This design was run with modified .lib files in place of the original ASAP7 PDK's. Gate delays, capacitances and power were changed (see the excerpt below), so these are not the results of the original ASAP7. The PDK's .lef, .gds and wire RC files are unchanged.

File: src/rtl/acc_sequencer.sv
// rtl/acc_sequencer.sv - control sequencer for the 4-bit ALU accumulator datapath
//
// Purpose:
//    Accepts one command at a time over a Start/Ready/Done handshake and walks
//    the datapath through a fixed strobe order. ADD/SUB run a single pass,
//    CLR pulses the accumulator clear, and MAC repeats B <= B + A Count times
//    by routing the ALU result back into B.
//
// Ports:
//    MainClock    in   system clock, rising edge
//    Clear        in   synchronous active-high reset, beats every other input
//    Start        in   command request, sampled only while Ready=1
//    Op           in   00 ADD, 01 SUB, 10 MAC, 11 CLR
//    Count        in   MAC iteration count (0 behaves as 1)
//    Ready        out  high only while idle
//    Done         out  one-cycle completion pulse
//    LatchA       out  load strobe for operand register A
//    LatchB       out  load strobe for accumulator B
//    ClearB       out  active-low clear for accumulator B
//    SelFeedback  out  B input mux: 0 external bus, 1 ALU result
//    AluOp        out  ALU function: 00 add, 01 sub
//    LatchOut     out  result latch strobe
//    Iter         out  completed WRITE cycles of the current command

module acc_sequencer #(
   parameter int CNT_W = 4,
   parameter int OP_W  = 2
) (
   input  logic             MainClock,
   input  logic             Clear,
   input  logic             Start,
   input  logic [1:0]       Op,
   input  logic [CNT_W-1:0] Count,
   output logic             Ready,
   output logic             Done,
   output logic             LatchA,
   output logic             LatchB,
   output logic             ClearB,
   output logic             SelFeedback,
   output logic [OP_W-1:0]  AluOp,
   output logic             LatchOut,
   output logic [CNT_W-1:0] Iter
);

   typedef enum logic [2:0] {
      IDLE,
      CLRB,
      LOADA,
      LOADB,
      EXEC,
      WRITE,
      FEEDBK,
      DONE
   } state_t;

   localparam logic [1:0] OP_ADD = 2'b00;
   localparam logic [1:0] OP_SUB = 2'b01;
   localparam logic [1:0] OP_MAC = 2'b10;
   localparam logic [1:0] OP_CLR = 2'b11;

   localparam logic [OP_W-1:0]  ALU_ADD  = '0;
   localparam logic [OP_W-1:0]  ALU_SUB  = OP_W'(1);
   localparam logic [CNT_W-1:0] CNT_ONE  = CNT_W'(1);
   localparam logic [CNT_W-1:0] ITER_MAX = '1;

   state_t           state;
   state_t           stateNext;
   logic [1:0]       opReg;
   logic [CNT_W-1:0] remaining;
   logic [CNT_W-1:0] iterReg;
   logic             captureCmd;
   logic             moreIter;

   assign captureCmd = (state == IDLE) && Start;

   // Another feedback round is needed only for MAC while passes are left after this WRITE.
   assign moreIter = (opReg == OP_MAC) && (remaining > CNT_ONE);

   always_ff @(posedge MainClock) begin
      if (Clear) begin
         state     <= IDLE;
         opReg     <= OP_ADD;
         remaining <= '0;
         iterReg   <= '0;
      end else begin
         state <= stateNext;
         if (captureCmd) begin
            opReg     <= Op;
            // A zero count still runs one pass rather than wrapping to 2^CNT_W.
            remaining <= (Count == '0) ? CNT_ONE : Count;
            iterReg   <= '0;
         end else if (state == WRITE) begin
            if (iterReg != ITER_MAX) begin
               iterReg <= iterReg + CNT_ONE;
            end
            if (moreIter) begin
               remaining <= remaining - CNT_ONE;
            end
         end
      end
   end

   always_comb begin
      stateNext = state;
      case (state)
         IDLE: begin
            if (Start) begin
               stateNext = (Op == OP_CLR) ? CLRB : LOADA;
            end
         end
         CLRB:    stateNext = DONE;
         LOADA:   stateNext = LOADB;
         LOADB:   stateNext = EXEC;
         EXEC:    stateNext = WRITE;
         WRITE:   stateNext = moreIter ? FEEDBK : DONE;
         FEEDBK:  stateNext = EXEC;
         DONE:    stateNext = IDLE;
         default: stateNext = IDLE;
      endcase
   end

   // Moore decode: every output is a function of registered state only.
   always_comb begin
      Ready       = 1'b0;
      Done        = 1'b0;
      LatchA      = 1'b0;
      LatchB      = 1'b0;
      ClearB      = 1'b1;
      SelFeedback = 1'b0;
      LatchOut    = 1'b0;
      AluOp       = ALU_ADD;
      case (state)
         IDLE:   Ready  = 1'b1;
         CLRB:   ClearB = 1'b0;
         LOADA:  LatchA = 1'b1;
         LOADB:  LatchB = 1'b1;
         WRITE:  LatchOut = 1'b1;
         FEEDBK: begin
            LatchB      = 1'b1;
            SelFeedback = 1'b1;
         end
         DONE:   Done = 1'b1;
         default: ;
      endcase
      // ALU function is held steady across the whole LOADA..WRITE window, feedback rounds included.
      if ((state == LOADA || state == LOADB || state == EXEC ||
           state == WRITE || state == FEEDBK) && (opReg == OP_SUB)) begin
         AluOp = ALU_SUB;
      end
   end

   assign Iter = iterReg;

endmodule

File: config.mk
export PLATFORM = asap7
export DESIGN_NAME = acc_sequencer
export DESIGN_NICKNAME = d
export VERILOG_FILES = /design/src/rtl/acc_sequencer.sv
export SDC_FILE = /design/constraint.sdc
export NUM_CORES = 1
export LEC_CHECK = 0
export BUFFER_PORTS_ARGS = -buffer_cell BUFx4_ASAP7_75t_R
export CAP_MARGIN = 10
export CORE_MARGIN = 1
export CORE_UTILIZATION = 50
export CORNER = WC
export DETAILED_ROUTE_END_ITERATION = 10
export PLACE_DENSITY = 0.72
export SLEW_MARGIN = 10
export SYNTH_ARGS = -nofsm -noshare
export SYNTH_HDL_FRONTEND = slang
export SYNTH_SLANG_ARGS = --single-unit
export WC_NLDM_LIB_FILES = /design/modified/asap7sc7p5t_AO_RVT_SS_nldm_211120.lib /design/modified/asap7sc7p5t_INVBUF_RVT_SS_nldm_220122.lib /design/modified/asap7sc7p5t_OA_RVT_SS_nldm_211120.lib /design/modified/asap7sc7p5t_SIMPLE_RVT_SS_nldm_211120.lib /design/modified/asap7sc7p5t_SEQ_RVT_SS_nldm_220123.lib
File: constraint.sdc
# times in ps, capacitances in fF
create_clock -name MainClock -period 260 [get_ports MainClock]
set_input_delay 26 -clock MainClock [delete_from_list [all_inputs] [get_ports MainClock]]
set_output_delay 26 -clock MainClock [all_outputs]
set_load 0.5 [all_outputs]
File: asap7_excerpts/config.mk
# Excerpt of asap7/config.mk
# The design's config.mk overrides what is set with ?=.
export DONT_USE_CELLS          = *x1p*_ASAP7* *xp*_ASAP7*
export DONT_USE_CELLS          += SDF* ICG*
export MIN_ROUTING_LAYER       ?= M2
export MIN_CLK_ROUTING_LAYER   ?= M4
export MAX_ROUTING_LAYER       ?= M7
File: asap7_excerpts/tech.lef
# Excerpt of asap7/lef/asap7_tech_1x_201209.lef
LAYER M2
  TYPE ROUTING ;
  DIRECTION HORIZONTAL ;
  WIDTH 0.018 ;
  PITCH 0.045 0.036 ;
END M2
LAYER M3
  TYPE ROUTING ;
  DIRECTION VERTICAL ;
  PITCH 0.036 ;
  WIDTH 0.018 ;
END M3
LAYER M4
  TYPE ROUTING ;
  DIRECTION HORIZONTAL ;
  PITCH 0.048 ;
  WIDTH 0.024 ;
END M4
LAYER M5
  TYPE ROUTING ;
  DIRECTION VERTICAL ;
  PITCH 0.048 ;
  WIDTH 0.024 ;
END M5
LAYER M6
  TYPE ROUTING ;
  DIRECTION HORIZONTAL ;
  PITCH 0.064 ;
  WIDTH 0.032 ;
END M6
LAYER M7
  TYPE ROUTING ;
  DIRECTION VERTICAL ;
  PITCH 0.064 ;
  WIDTH 0.032 ;
  TYPE ROUTING ;
  DIRECTION VERTICAL ;
END M7
# Excerpt of asap7/lef/asap7sc7p5t_28_R_1x_220121a.lef
SITE asap7sc7p5t
  CLASS CORE ;
  SIZE 0.054 BY 0.270 ;
END asap7sc7p5t
File: asap7_excerpts/setRC.tcl
# Excerpt of asap7/setRC.tcl
# kohm/um and fF/um, for estimates until the routed wires are extracted.
set_layer_rc -layer M2 -resistance 4.62311E-02 -capacitance 1.84542E-01
set_layer_rc -layer M3 -resistance 3.63251E-02 -capacitance 1.53955E-01
set_layer_rc -layer M4 -resistance 2.03083E-02 -capacitance 1.89434E-01
set_layer_rc -layer M5 -resistance 1.93005E-02 -capacitance 1.71593E-01
set_layer_rc -layer M6 -resistance 1.18619E-02 -capacitance 1.76146E-01
set_layer_rc -layer M7 -resistance 1.25311E-02 -capacitance 1.47030E-01
set_wire_rc -signal -resistance 3.23151E-02 -capacitance 1.73323E-01
set_wire_rc -clock -resistance 5.13971E-02 -capacitance 1.44549E-01
File: asap7_excerpts/modified/cells.lib
/* modified .lib: these are not the original PDK's values */
/* Excerpt of the modified library that the flow read. It holds, for a selection of cell families,
   the type with the most total area after synthesis of the first run. It also covers part of the
   worst setup path after layout of the first run. Some of that path's arcs have their delay table,
   with only the index points near the path's slews and loads. The other tables are samples, cut to
   their first index points. All files have the units and conditions of the first. Everything else
   is left out. */
/* /design/modified/asap7sc7p5t_AO_RVT_SS_nldm_211120.lib (modified) */
library (asap7sc7p5t_AO_RVT_SS_nldm_211120) {
  delay_model : table_lookup;
  capacitive_load_unit (1,ff);
  leakage_power_unit : "1pW";
  time_unit : "1ps";
  voltage_unit : "1V";
  nom_voltage : 0.63;
  lu_table_template (delay_template_7x7_x1) {
    variable_1 : input_net_transition;
    variable_2 : total_output_net_capacitance;
  }
  cell (AO21x1_ASAP7_75t_R) {
    area : 0.08748;
    leakage_power () {
      value : 1372.19;
    }
    pin (Y) {
      direction : output;
      function : "(A1 * A2) + (B)";
      timing () {
        related_pin : "A1";
        timing_sense : positive_unate;
        timing_type : combinational;
        cell_rise (delay_template_7x7_x1) {
          index_1 ("5, 10");
          index_2 ("0.72, 1.44, 2.88");
          values ( \
            "19.1337, 23.2052, 30.7066", \
            "20.1128, 24.1868, 31.687" \
          );
        }
      }
    }
    pin (A1) {
      direction : input;
      capacitance : 0.370444;
    }
    pin (A2) {
      direction : input;
      capacitance : 0.380341;
    }
    pin (B) {
      direction : input;
      capacitance : 0.380982;
    }
  }
}
/* /design/modified/asap7sc7p5t_INVBUF_RVT_SS_nldm_220122.lib (modified) */
library (asap7sc7p5t_INVBUF_RVT_SS_nldm_211120) {
  lu_table_template (delay_template_7x7_x1) {
    variable_1 : input_net_transition;
    variable_2 : total_output_net_capacitance;
  }
  power_lut_template (power_template_7x7_x1) {
    variable_1 : input_transition_time;
    variable_2 : total_output_net_capacitance;
  }
  cell (BUFx2_ASAP7_75t_R) {
    area : 0.0729;
    leakage_power () {
      value : 3074.02;
    }
    pin (Y) {
      direction : output;
      function : "A";
    }
    pin (A) {
      direction : input;
      capacitance : 0.430525;
    }
  }
  cell (BUFx3_ASAP7_75t_R) {
    area : 0.08748;
    pin (Y) {
      direction : output;
      function : "A";
      timing () {
        related_pin : "A";
        timing_sense : positive_unate;
        timing_type : combinational;
        cell_fall (delay_template_7x7_x1) {
          index_1 ("20, 40, 80");
          index_2 ("2.88, 5.76, 11.52");
          values ( \
            "23.4334, 27.3913, 34.3918", \
            "28.2823, 32.2551, 39.2527", \
            "35.9244, 40.0711, 47.2251" \
          );
        }
      }
    }
    pin (A) {
      direction : input;
      capacitance : 0.499551;
    }
  }
  cell (BUFx4_ASAP7_75t_R) {
    area : 0.10206;
    pin (Y) {
      direction : output;
      function : "A";
      timing () {
        related_pin : "A";
        timing_sense : positive_unate;
        timing_type : combinational;
        cell_fall (delay_template_7x7_x1) {
          index_1 ("5, 10, 20");
          index_2 ("2.88, 5.76, 11.52");
          values ( \
            "27.8278, 31.7143, 37.9694", \
            "28.9445, 32.8293, 39.1116", \
            "31.394, 35.2858, 41.5801" \
          );
        }
      }
    }
    pin (A) {
      direction : input;
      capacitance : 0.434677;
    }
  }
  cell (INVx1_ASAP7_75t_R) {
    area : 0.04374;
    leakage_power () {
      value : 664.729;
    }
    pin (Y) {
      direction : output;
      function : "!A";
      timing () {
        related_pin : "A";
        timing_sense : negative_unate;
        timing_type : combinational;
        cell_rise (delay_template_7x7_x1) {
          index_1 ("5, 10, 20");
          index_2 ("0.72, 1.44, 2.88");
          values ( \
            "6.2597, 9.21268, 15.0436", \
            "7.37447, 10.3478, 16.1854", \
            "9.5823, 12.6181, 18.4688" \
          );
        }
      }
      internal_power () {
        related_pin : "A";
        rise_power (power_template_7x7_x1) {
          index_1 ("5, 10, 20");
          index_2 ("0.72, 1.44, 2.88");
          values ( \
            "0.142859, 0.145064, 0.146632", \
            "0.138775, 0.141918, 0.143767", \
            "0.134096, 0.136269, 0.138585" \
          );
        }
      }
    }
    pin (A) {
      direction : input;
      capacitance : 0.520889;
    }
  }
}
/* /design/modified/asap7sc7p5t_OA_RVT_SS_nldm_211120.lib (modified) */
library (asap7sc7p5t_OA_RVT_SS_nldm_211120) {
  lu_table_template (delay_template_7x7_x1) {
    variable_1 : input_net_transition;
    variable_2 : total_output_net_capacitance;
  }
  power_lut_template (power_template_7x7_x1) {
    variable_1 : input_transition_time;
    variable_2 : total_output_net_capacitance;
  }
  cell (OA211x2_ASAP7_75t_R) {
    area : 0.11664;
    leakage_power () {
      value : 3681.34;
    }
    pin (Y) {
      direction : output;
      function : "(A1 * B * C) + (A2 * B * C)";
      timing () {
        related_pin : "A1";
        timing_sense : positive_unate;
        timing_type : combinational;
        cell_rise (delay_template_7x7_x1) {
          index_1 ("5, 10");
          index_2 ("1.44, 2.88");
          values ( \
            "25.3487, 29.7201", \
            "26.2783, 30.639" \
          );
        }
      }
      internal_power () {
        related_pin : "C";
        when : "(!A1 * A2 * B)";
        rise_power (power_template_7x7_x1) {
          index_1 ("5, 10");
          index_2 ("1.44, 2.88, 5.76");
          values ( \
            "0.177371, 0.182019, 0.188628", \
            "0.176537, 0.181199, 0.187869" \
          );
        }
      }
    }
    pin (A1) {
      direction : input;
      capacitance : 0.371065;
    }
    pin (A2) {
      direction : input;
      capacitance : 0.39475;
    }
    pin (B) {
      direction : input;
      capacitance : 0.299252;
    }
    pin (C) {
      direction : input;
      capacitance : 0.307628;
    }
  }
}
/* /design/modified/asap7sc7p5t_SIMPLE_RVT_SS_nldm_211120.lib (modified) */
library (asap7sc7p5t_SIMPLE_RVT_SS_nldm_211120) {
  lu_table_template (delay_template_7x7_x1) {
    variable_1 : input_net_transition;
    variable_2 : total_output_net_capacitance;
  }
  cell (AND3x1_ASAP7_75t_R) {
    area : 0.08748;
    leakage_power () {
      value : 2201.39;
    }
    pin (Y) {
      direction : output;
      function : "(A * B * C)";
    }
    pin (A) {
      direction : input;
      capacitance : 0.559641;
    }
    pin (B) {
      direction : input;
      capacitance : 0.521356;
    }
    pin (C) {
      direction : input;
      capacitance : 0.52055;
    }
  }
  cell (AND4x1_ASAP7_75t_R) {
    area : 0.10206;
    pin (Y) {
      direction : output;
      function : "(A * B * C * D)";
      timing () {
        related_pin : "D";
        timing_sense : positive_unate;
        timing_type : combinational;
        cell_fall (delay_template_7x7_x1) {
          index_1 ("20, 40, 80");
          index_2 ("0.72, 1.44");
          values ( \
            "15.261, 17.4535", \
            "18.8211, 21.0305", \
            "23.976, 26.2872" \
          );
        }
      }
    }
    pin (A) {
      direction : input;
      capacitance : 0.564122;
    }
    pin (B) {
      direction : input;
      capacitance : 0.52116;
    }
    pin (C) {
      direction : input;
      capacitance : 0.517455;
    }
    pin (D) {
      direction : input;
      capacitance : 0.537011;
    }
  }
  cell (NAND2x1_ASAP7_75t_R) {
    area : 0.08748;
    leakage_power () {
      value : 887.313;
    }
    pin (Y) {
      direction : output;
      function : "(!A) + (!B)";
      timing () {
        related_pin : "A";
        timing_sense : negative_unate;
        timing_type : combinational;
        cell_rise (delay_template_7x7_x1) {
          index_1 ("5, 10, 20");
          index_2 ("0.72, 1.44, 2.88");
          values ( \
            "12.8318, 16.9005, 24.8667", \
            "14.2412, 18.345, 26.3441", \
            "17.2739, 21.3527, 29.3521" \
          );
        }
      }
    }
    pin (A) {
      direction : input;
      capacitance : 0.980393;
    }
    pin (B) {
      direction : input;
      capacitance : 0.979911;
    }
  }
  cell (NOR2x1_ASAP7_75t_R) {
    area : 0.08748;
    leakage_power () {
      value : 1176.7;
    }
    pin (Y) {
      direction : output;
      function : "(!A * !B)";
      timing () {
        related_pin : "A";
        timing_sense : negative_unate;
        timing_type : combinational;
        cell_rise (delay_template_7x7_x1) {
          index_1 ("5, 10");
          index_2 ("0.72, 1.44");
          values ( \
            "10.1796, 13.5742", \
            "11.3711, 14.7908" \
          );
        }
      }
    }
    pin (A) {
      direction : input;
      capacitance : 0.893195;
    }
    pin (B) {
      direction : input;
      capacitance : 0.907871;
    }
  }
  cell (OR3x1_ASAP7_75t_R) {
    area : 0.08748;
    leakage_power () {
      value : 985.427;
    }
    pin (Y) {
      direction : output;
      function : "(A) + (B) + (C)";
      timing () {
        related_pin : "C";
        timing_sense : positive_unate;
        timing_type : combinational;
        cell_fall (delay_template_7x7_x1) {
          index_1 ("5, 10, 20, 40");
          index_2 ("1.44, 2.88");
          values ( \
            "36.0068, 42.6904", \
            "36.8614, 43.5573", \
            "38.34, 45.021", \
            "41.0522, 47.7104" \
          );
        }
      }
    }
    pin (A) {
      direction : input;
      capacitance : 0.439343;
    }
    pin (B) {
      direction : input;
      capacitance : 0.408722;
    }
    pin (C) {
      direction : input;
      capacitance : 0.409139;
    }
  }
  cell (TIELOx1_ASAP7_75t_R) {
    area : 0.04374;
    leakage_power () {
      value : 1.8412;
    }
    pin (L) {
      direction : output;
      function : "0";
    }
  }
  cell (XNOR2x2_ASAP7_75t_R) {
    area : 0.16038;
    leakage_power () {
      value : 2886.36;
    }
    pin (Y) {
      direction : output;
      function : "(A * B) + (!A * !B)";
      timing () {
        related_pin : "A";
        timing_sense : positive_unate;
        timing_type : combinational;
        when : "B";
        cell_rise (delay_template_7x7_x1) {
          index_1 ("5, 10, 20");
          index_2 ("1.44, 2.88");
          values ( \
            "30.6146, 36.2645", \
            "31.8851, 37.5371", \
            "34.3892, 40.0308" \
          );
        }
      }
    }
    pin (A) {
      direction : input;
      capacitance : 0.893169;
    }
    pin (B) {
      direction : input;
      capacitance : 0.850203;
    }
  }
}
/* /design/modified/asap7sc7p5t_SEQ_RVT_SS_nldm_220123.lib (modified) */
library (asap7sc7p5t_SEQ_RVT_SS_nldm_220123) {
  lu_table_template (delay_template_7x7) {
    variable_1 : input_net_transition;
    variable_2 : total_output_net_capacitance;
  }
  power_lut_template (passive_power_template_7x1) {
    variable_1 : input_transition_time;
  }
  cell (DFFHQNx1_ASAP7_75t_R) {
    area : 0.2916;
    leakage_power () {
      value : 4816.81;
    }
    pin (QN) {
      direction : output;
      function : "IQN";
      timing () {
        related_pin : "CLK";
        timing_sense : non_unate;
        timing_type : rising_edge;
        cell_fall (delay_template_7x7) {
          index_1 ("20, 40, 80");
          index_2 ("2.88, 5.76, 11.52");
          values ( \
            "68.9475, 82.6654, 105.085", \
            "73.8655, 87.5858, 110.046", \
            "81.5155, 95.2344, 117.703" \
          );
        }
      }
    }
    pin (CLK) {
      direction : input;
      capacitance : 0.410907;
      internal_power () {
        when : "(!D * !QN)";
        fall_power (passive_power_template_7x1) {
          index_1 ("5, 10");
          values ( \
            "0.722083, 0.718718" \
          );
        }
      }
    }
    pin (D) {
      direction : input;
      capacitance : 0.482748;
    }
    ff (IQN,IQNN) {
      clocked_on : "CLK";
      next_state : "!D";
    }
  }
}
(results with the modified .lib)
# Use of the excerpt's cells after synthesis of the first run
synth_cell_usage:
  columns: ["cell_type", "count", "area_um2"]
  rows:
  - ["DFFHQNx1", 13, 3.791]
  - ["OA211x2", 8, 0.933]
  - ["INVx1", 17, 0.744]
  - ["AND3x1", 8, 0.700]
  - ["BUFx2", 9, 0.656]
  - ["OR3x1", 6, 0.525]
  - ["NAND2x1", 5, 0.437]
  - ["NOR2x1", 5, 0.437]
  - ["AND4x1", 4, 0.408]
  - ["AO21x1", 4, 0.350]
  - ["BUFx3", 3, 0.262]
  - ["XNOR2x2", 1, 0.160]
  - ["TIELOx1", 1, 0.044]
  - ["other types (15)", 28, 3.208]
  - ["total", 112, 12.655]

# Worst setup path after layout of the first run, arc by arc
# Loads are pin plus wire capacitance. Wire resistance can move a delay away from a plain table lookup.
layout_path_start:
  path_kind: "reg-to-output"
  launch_clk_at_ps: 40.3
layout_arcs:
  columns: ["cell_type", "pins", "edges", "input_wire_delay_ps", "input_transition_ps", "load_fF", "cell_delay_ps"]
  rows:
  - ["DFFHQNx1", "CLK to QN", "rise to fall", 0.0, 24.3, 3.25, 71.6]
  - ["BUFx3", "A to Y", "fall to fall", 0.3, 42.8, 5.15, 31.5]
  - ["OR3x1", "C to Y", "fall to fall", 0.6, 18.6, 1.65, 39.1]
  - ["AND4x1", "D to Y", "fall to fall", 0.1, 21.1, 0.48, 14.7]
  - ["BUFx4", "A to Y", "fall to fall", 0.0, 5.7, 0.64, 25.0]
layout_capture:
  arrival_ps: 223.4
  required_time_ps: 234.0
  path_slack_ps: 10.6

(results with the modified .lib)
==> reports/qor.csv, run 1 <==
metric,value,unit
synth_comb_area_leader,simple AND/OR/NAND/NOR gates,
grt_max_degree,13,
io_pins,22,
die_w,7.03,um
syn_to_final_growth,18.1,%
root_buffer,BUFx2,
status,finished clean,
synth-xor-area-share,2.53,%
cts_tree,built,
clock_latency,41,ps
reg2regPathDepth,5,
postCtsSetupRepairBufs,0,
hold_buffers,0,
clock.fmax,4010,MHz
crit_required,234,ps
die_area,49.4,um^2
clkSinkCount,13,
rows,18,
rsz0062_at_grt,false,
diodes,0,
finalHoldViolCount,0,
syn_avg_cell_area,0.113,um^2
drive_above_1_share,41.1,%
setup_slack,10.6,ps
synth_adder_area_share,0,%
start_util,52.4,%
crit_family,flip-flops,
syn_area,12.7,um^2
routed_via_density,5.91,
wl_per_cell,1.35,um
worst_setup_path_start_kind,register,
grt_pass1_wl,373,um
synth_cell_types,28,
core,24.1,um^2
slew_violations,0,
power-per-cell-area,12700,nW/um^2
cp.buffers_inverters,2,
finalSetupViolCount,0,
fin_crit,249,ps
crit_cells,4,
groute.usage.overall,5.89,%
first_pass_iters,2,
cts-resized-gates,0,
syn_inst,112,
path_clk_slew,26,ps
io_buffers,20,
synth_compound_area_share,17.6,%
htree_levels,1,
die_height,7.03,um
pre_cts_ws,35.1,ps
yosysSeqAreaShare,30.0,%
path_max_fanout,7,
tns,0,ps
clock_path_buffers,2,
crit_chain,"BUFx3, OR3x1, AND4x1, BUFx4",
synth_nets,121,
finClkSkew,2.92,ps
worstHoldPathType,in -> reg,
ant_nets,0,
fin_crit_sh,95.9,%
crit_type,reg -> out,
whs_path_depth,2,
worstMarginPinSlew,63.0,ps
maxCapViolations,0,
num_vias,945,
drc,0,
drt-total-wl,216,um
cp-end-kind,primary output,
slew_headroom,80.3,%
slowest_stage,DFFHQNx1,
ir_worst_vdd,6.00,mV
cts_made_buffers,3,
grt_overflow,0,
drtIter0Drc,13,
layout.nets,134,
gp_congestion,0.487,
slowest_delay,72,ps
leakagePower,273,nW
ys_ff_latch,13,
grt_pass1_vias,913,
dpl.hpwl,171,um
critPathArrivalTime,223,ps
ys_warn_count,1,
synth-simple-area-share,31.7,%
-- layout make-up --
class / instances / area, um^2
Fill cell: 139 / 9.20
Multi-Input combinational cell: 64 / 6.56
Sequential cell: 13 / 3.79
Timing Repair Buffer: 24 / 2.39
Tap cell: 36 / 1.05
Inverter: 18 / 0.816
Clock buffer: 4 / 0.292
Tie cell: 1 / 0.0437
-- layer usage --
layer	vias to the layer above	routed length (um)	share of wire (%)	track usage, %
M7	-	0	0	0
M1	391	-	-	-
M3	53	101	47	10.9
M5	0	11	5.1	3.27
M2	483	86	40	12.9
M6	0	0	0	0
M4	18	17	7.9	1.94
-- path summary, 6_finish.rpt --
path,start,end,slack [ps]
worst max-delay path,state[1]$_SDFFE_PP0P_,AluOp[0],11
worst min-delay path,Clear,Iter[3]$_SDFFE_PP0P_,2
worst max register to register,state[1]$_SDFFE_PP0P_,remaining[1]$_SDFFE_PP0P_,32
worst min register to register,Iter[1]$_SDFFE_PP0P_,Iter[1]$_SDFFE_PP0P_,66
-- kinds of logic (layout without fill, tap and decap cells) --
group | count (synthesis) | after routing
AO/OA/AOI/OAI | 19 | 19
XOR/XNOR | 2 | 2
buffers and inverters | 34 | 46
flip-flops | 13 | 13
other | 1 | 1
AND/OR/NAND/NOR | 43 | 43
-- placed cells by master (no fill, tap or decap) --
cell type | Yosys | final
NOR2x1 | 5 | 5
AND2x2 | 4 | 4
OAI21x1 | 1 | 1
XOR2x2 | 1 | 1
AND4x1 | 4 | 4
BUFx3 | 3 | 4
INVx1 | 17 | 17
TIELOx1 | 1 | 1
INVx3 | 1 | 1
NAND3x1 | 1 | 1
OR5x1 | 2 | 2
OR4x1 | 2 | 2
OR2x2 | 5 | 5
OR3x1 | 6 | 6
AOI221x1 | 1 | 1
XNOR2x2 | 1 | 1
NAND2x1 | 5 | 5
AND5x1 | 1 | 1
BUFx2 | 9 | 4
OA211x2 | 8 | 8
AOI211x1 | 1 | 1
DFFHQNx1 | 13 | 13
AO221x1 | 1 | 1
AO21x1 | 4 | 4
OA21x2 | 3 | 3
BUFx4 | 0 | 20
AND3x1 | 8 | 8
-- metrics by stage --
step                utilization, %  total power, mW  hold WS [ps]  instances  area (um^2)
floorplan                        -            0.157          20.9        112         12.7
global placement              60.7            0.163          48.5        156         14.7
detailed placement            60.7            0.163          48.7        156         14.7
CTS                           61.9            0.190          1.07        160         14.9
global route                  61.9            0.195         0.987        160         14.9
finish                        61.9            0.189          1.67        160         14.9
-- power breakdown --
group	total [mW]	switching, mW	internal (mW)
registers	0.0945	0.00430	0.0901
logic	0.0664	0.0245	0.0417
clock network	0.0285	0.0144	0.0140
total	0.189	0.0432	0.146
-- sequential cells by signal, indices dropped and copies added, names as in the netlist --
signal	cells
Iter	4
opReg	2
state	3
remaining	4
-- cells in the mapped netlist --
cell      instances  share of area [%]
INVx1            17                5.9
DFFHQNx1         13                 30
BUFx2             9                5.2
AND3x1            8                5.5
OA211x2           8                7.4
OR3x1             6                4.1
NAND2x1           5                3.5
NOR2x1            5                3.5
OR2x2             5                3.5
AND2x2            4                2.8
AND4x1            4                3.2
AO21x1            4                2.8
BUFx3             3                2.1
OA21x2            3                2.4
BUFx4f            2                1.8
BUFx6f            2                2.3
OR4x1             2                1.6
OR5x1             2                1.8
AND5x1            1               0.92
AO221x1           1                1.2
AOI211x1          1                1.4
AOI221x1          1                1.6
INVx3             1               0.58
NAND3x1           1                1.3
OAI21x1           1               0.92
TIELOx1           1               0.35
XNOR2x2           1                1.3
XOR2x2            1                1.3
Note: power is estimated with default switching activity, not from simulation.
==> run 2, diff against run 1 <==
--- a/config.mk
+++ b/config.mk
@@ -5,7 +5,8 @@
 export SDC_FILE = /design/constraint.sdc
 export NUM_CORES = 1
 export LEC_CHECK = 0
-export BUFFER_PORTS_ARGS = -buffer_cell BUFx4_ASAP7_75t_R
+export ABC_CLOCK_PERIOD_IN_PS = 260
+export BUFFER_PORTS_ARGS = -buffer_cell BUFx2_ASAP7_75t_R
 export CAP_MARGIN = 10
 export CORE_MARGIN = 1
 export CORE_UTILIZATION = 50
(results with the modified .lib)
==> reports/qor.csv, run 2 (same netlist as run 1, synthesis figures left out) <==
metric,value,unit,change
groute.usage.overall,5.89,%,about the same
grt_max_degree,13,,unchanged
rows,18,,unchanged
drc,0,,unchanged
dp_cells,156,,unchanged
multi_input_area,6.56,um^2,unchanged
root_buffer,BUFx2,,unchanged
fin_crit,241,ps,was 249 ps
ant_nets,0,,unchanged
clock_path_buffers,2,,unchanged
die_w,7.03,um,unchanged
syn_to_final_growth,13.5,%,was 18.1%
worst_setup_path_start_kind,register,,unchanged
finClkSkew,2.74,ps,was 2.92 ps
finalHoldViolCount,0,,unchanged
gp_congestion,0.468,,was 0.487
final_cell_area,14.4,um^2,was 14.9 um^2
status,finished clean,,unchanged
dpl.hpwl,174,um,was 171 um
crit_family,flip-flops,,unchanged
cts_made_buffers,3,,unchanged
leakagePower,233,nW,was 273 nW
io_buffers,20,,unchanged
layout.nets,134,,unchanged
clock.fmax,4150,MHz,was 4010 MHz
mostFrequentLayoutCells,"24 x BUFx2, 17 x INVx1, 13 x DFFHQNx1",,"was 20 x BUFx4, 17 x INVx1, 13 x DFFHQNx1"
mostFrequentLayoutCell,BUFx2,,was BUFx4
instances_no_fill,160,,unchanged
tns,0,ps,unchanged
cp-end-kind,primary output,,unchanged
drt-total-wl,216,um,unchanged
routed_via_density,5.93,,was 5.91
slew_violations,0,,unchanged
grt_pass1_wl,375,um,was 373 um
n_fill_cell,143,,was 139
path_clk_slew,24,ps,was 26 ps
core,24.1,um^2,unchanged
crit_type,reg -> out,,unchanged
ir_worst_vdd,5.58,mV,was 6.00 mV
postCtsSetupRepairBufs,0,,unchanged
cts_tree,built,,unchanged
io_pins,22,,unchanged
cts-resized-gates,0,,unchanged
fin_crit_sh,92.7,%,was 95.9%
die_area,49.4,um^2,unchanged
path_max_fanout,8,,was 7
grt_pass1_vias,903,,was 913
hold_buffers,0,,unchanged
clkSinkCount,13,,unchanged
crit_required,234,ps,about the same
maxCapViolations,0,,unchanged
power-per-cell-area,12900,nW/um^2,was 12700 nW/um^2
die_height,7.03,um,unchanged
rsz0062_at_grt,false,,unchanged
drtIter0Drc,21,,was 13
start_util,52.4,%,unchanged
worstHoldPathType,in -> reg,,unchanged
diodes,0,,unchanged
htree_levels,1,,unchanged
first_pass_iters,2,,unchanged
cp.buffers_inverters,2,,unchanged
drive_above_1_share,41.1,%,unchanged
num_vias,948,,was 945
slowest_stage,DFFHQNx1,,unchanged
clock_latency,41,ps,about the same
critPathArrivalTime,215,ps,was 223 ps
wl_per_cell,1.35,um,unchanged
worstMarginPinSlew,63.3,ps,was 63.0 ps
total_power,0.185,mW,was 0.189 mW
place_area,14.1,um^2,was 14.7 um^2
slew_headroom,80.2,%,was 80.3%
crit_chain,"BUFx3, OR3x1, AND4x1, BUFx2",,"was BUFx3, OR3x1, AND4x1, BUFx4"
grt_overflow,0,,unchanged
finalSetupViolCount,0,,unchanged
ff_latch_area,3.79,um^2,unchanged
slowest_delay,70,ps,was 72 ps
-- run 2: cell types whose count changed in the layout (fill, tap and decap cells not counted) --
cell | before | now
BUFx2 | 4 | 24
BUFx4 | 20 | 0
-- run 2: path summary, 6_finish.rpt --
check | to | slack, ps | from | cells past startpoint
worst max-delay path | AluOp[0] | 19 | state[1]$_SDFFE_PP0P_ | 4
worst min-delay path | Iter[3]$_SDFFE_PP0P_ | 2 | Clear | 2
worst max register to register | remaining[1]$_SDFFE_PP0P_ | 35 | remaining[3]$_SDFFE_PP0P_ | 4
worst min register to register | Iter[1]$_SDFFE_PP0P_ | 66 | Iter[1]$_SDFFE_PP0P_ | 2
-- run 2: power breakdown --
part	leakage (nW)	internal, mW	switching, mW	total (mW)
registers	53.4	0.0902	0.00424	0.0945
logic	173	0.0373	0.0249	0.0624
clock network	6.15	0.0140	0.0137	0.0278
-- run 2: metal layers --
metal | vias up | routed length [um] | track usage, % | share of wire, %
M7 | - | 0 | 0 | 0
M6 | 0 | 0 | 0 | 0
M5 | 0 | 12 | 2.93 | 5.6
M4 | 16 | 20 | 3.12 | 9.3
M3 | 57 | 101 | 10.6 | 47
M2 | 484 | 82 | 12.5 | 38
M1 | 391 | - | - | -
-- run 2: through the flow --
step	hold WS [ps]	utilization, %	setup WS, ps
floorplan	20.9	-	25.0
global placement	46.6	58.3	36.6
detailed placement	47.4	58.3	38.1
CTS	1.90	59.5	18.6
global route	1.54	59.5	11.3
finish	1.96	59.5	19.0
-- run 2: final cells by class --
class | count | area share, %
Sequential cell | 13 | 26.4
Tap cell | 36 | 7.31
Inverter | 18 | 5.69
Multi-Input combinational cell | 64 | 45.7
Timing Repair Buffer | 24 | 12.6
Tie cell | 1 | 0.305
Clock buffer | 4 | 2.03
==> run 3, diff against run 2 <==
--- a/config.mk
+++ b/config.mk
@@ -5,7 +5,7 @@
 export SDC_FILE = /design/constraint.sdc
 export NUM_CORES = 1
 export LEC_CHECK = 0
-export ABC_CLOCK_PERIOD_IN_PS = 260
+export ABC_CLOCK_PERIOD_IN_PS = 269
 export BUFFER_PORTS_ARGS = -buffer_cell BUFx2_ASAP7_75t_R
 export CAP_MARGIN = 10
 export CORE_MARGIN = 1
==> constraint.sdc (replaced) <==
# times in ps, capacitances in fF
create_clock -name MainClock -period 269 [get_ports MainClock]
set_input_delay 26.9 -clock MainClock [delete_from_list [all_inputs] [get_ports MainClock]]
set_output_delay 26.9 -clock MainClock [all_outputs]
set_load 1 [all_outputs]
(results with the modified .lib)
==> reports/qor.csv, run 3 (same netlist as run 1, synthesis figures left out) <==
metric,value,unit,change
status,finished clean,,unchanged
path_clk_slew,26,ps,was 24 ps
multi_input_area,6.56,um^2,unchanged
slew_headroom,80.2,%,about the same
cts_tree,built,,unchanged
grt_max_degree,13,,unchanged
layout.nets,134,,unchanged
diodes,0,,unchanged
die_height,7.03,um,unchanged
fin_crit,244,ps,
internal_power,0.137,mW,was 0.141 mW
routed_via_density,5.99,,was 5.93
cts_made_buffers,3,,unchanged
io_buffers,20,,unchanged
wl_per_cell,1.43,um,was 1.35 um
drtIter0Drc,13,,was 21
n_fill_cell,142,,was 143
clkSinkCount,13,,unchanged
cp-end-kind,primary output,,unchanged
core,24.1,um^2,unchanged
num_vias,958,,was 948
start_util,52.4,%,unchanged
die_w,7.03,um,unchanged
p_seq_share,50.6,%,was 51.2%
clock.fmax,4090,MHz,
drt-total-wl,228,um,was 216 um
reg2regPathDepth,5,,was 4
crit_type,reg -> out,,unchanged
switchingPower,0.0436,mW,was 0.0429 mW
comb_power_share,34.0,%,was 33.8%
switching_share,24.2,%,was 23.2%
io_pins,22,,unchanged
hold_buffers,0,,unchanged
mostFrequentLayoutCell,BUFx2,,unchanged
root_buffer,BUFx2,,unchanged
die_area,49.4,um^2,unchanged
total_power,0.181,mW,was 0.185 mW
ir_worst_vdd,3.98,mV,was 5.58 mV
leakagePower,233,nW,unchanged
first_pass_iters,3,,was 2
highest_layer,M5,,unchanged
drc,0,,unchanged
whs_path_depth,2,,unchanged
groute.usage.overall,6.16,%,was 5.89%
grt_pass1_wl,385,um,was 375 um
worstHoldPathType,in -> reg,,unchanged
finClkSkew,2.98,ps,was 2.74 ps
p_clk_share,15.4,%,was 15.0%
wl_m4,16,um,was 20 um
crit_required,242,ps,was 234 ps
maxCapViolations,0,,unchanged
clock_path_buffers,2,,unchanged
path_max_fanout,8,,unchanged
htree_levels,1,,unchanged
drive_above_1_share,41.1,%,unchanged
ff_latch_area,3.79,um^2,unchanged
cts-resized-gates,0,,unchanged
tns,0,ps,unchanged
gp_congestion,0.467,,was 0.468
fin_crit_sh,90.9,%,
finalSetupViolCount,0,,unchanged
mostFrequentLayoutCells,"24 x BUFx2, 17 x INVx1, 13 x DFFHQNx1",,unchanged
grt_pass1_vias,967,,was 903
rows,18,,unchanged
syn_to_final_growth,13.5,%,unchanged
routed-wl-m3,112,um,was 101 um
wl_m2,84,um,was 82 um
worst_setup_path_start_kind,register,,unchanged
postCtsSetupRepairBufs,0,,unchanged
dpl.hpwl,177,um,was 174 um
grt_overflow,0,,unchanged
finalHoldViolCount,0,,unchanged
clock_latency,42,ps,was 41 ps
rsz0062_at_grt,false,,unchanged
power-per-cell-area,12600,nW/um^2,was 12900 nW/um^2
critPathArrivalTime,218,ps,was 215 ps
ant_nets,0,,unchanged
worstMarginPinSlew,63.3,ps,about the same
slew_violations,0,,unchanged
==> run 3: layout make-up <==
| cell class | count | share of cell area [%] |
|---|---|---|
| multi-input combinational | 64 | 45.7 |
| sequential | 13 | 26.4 |
| timing repair buffer | 24 | 12.6 |
| tap | 36 | 7.31 |
| inverter | 18 | 5.69 |
| clock buffer | 4 | 2.03 |
| tie | 1 | 0.305 |
==> run 3: critical path, stage by stage (launching register included) <==
cell      delay [ps]
DFFHQNx1          70
BUFx3             32
OR3x1             39
AND4x1            15
BUFx2             19
==> run 3: power by group through the flow <==
stage | sequential, mW | clock, mW | combinational [mW]
6_report | 0.0914 | 0.0278 | 0.0614
5_1_grt | 0.0916 | 0.0300 | 0.0640
4_1_cts | 0.0914 | 0.0281 | 0.0614
3_5_place_dp | 0.0938 | 0 | 0.0611
3_3_place_gp | 0.0936 | 0 | 0.0608
2_1_floorplan | 0.0934 | 0 | 0.0592
==> run 3: final timing paths <==
check	from	slack, ps	to
worst max-delay path	state[1]$_SDFFE_PP0P_	25	AluOp[0]
worst min-delay path	Clear	2	Iter[3]$_SDFFE_PP0P_
worst max register to register	state[1]$_SDFFE_PP0P_	43	remaining[1]$_SDFFE_PP0P_
worst min register to register	Iter[1]$_SDFFE_PP0P_	67	Iter[1]$_SDFFE_PP0P_
==> run 3: per-layer routing <==
layer	vias to the layer above	GRT usage [%]
M7	-	0
M6	0	0
M5	0	4.31
M4	16	1.60
M3	48	12.1
M2	503	12.3
M1	391	-
==> run 3: metrics by stage <==
stage | hold WS [ps] | util (%) | setup WS (ps) | cell area, um^2 | std cells
after floorplan | 21.8 | - | 34.0 | 12.7 | 112
after global placement | 47.5 | 58.3 | 45.6 | 14.1 | 156
after detailed placement | 48.5 | 58.3 | 45.9 | 14.1 | 156
after CTS | 1.92 | 59.5 | 23.9 | 14.4 | 160
after global routing | 0.747 | 59.5 | 17.7 | 14.4 | 160
final | 2.07 | 59.5 | 24.5 | 14.4 | 160
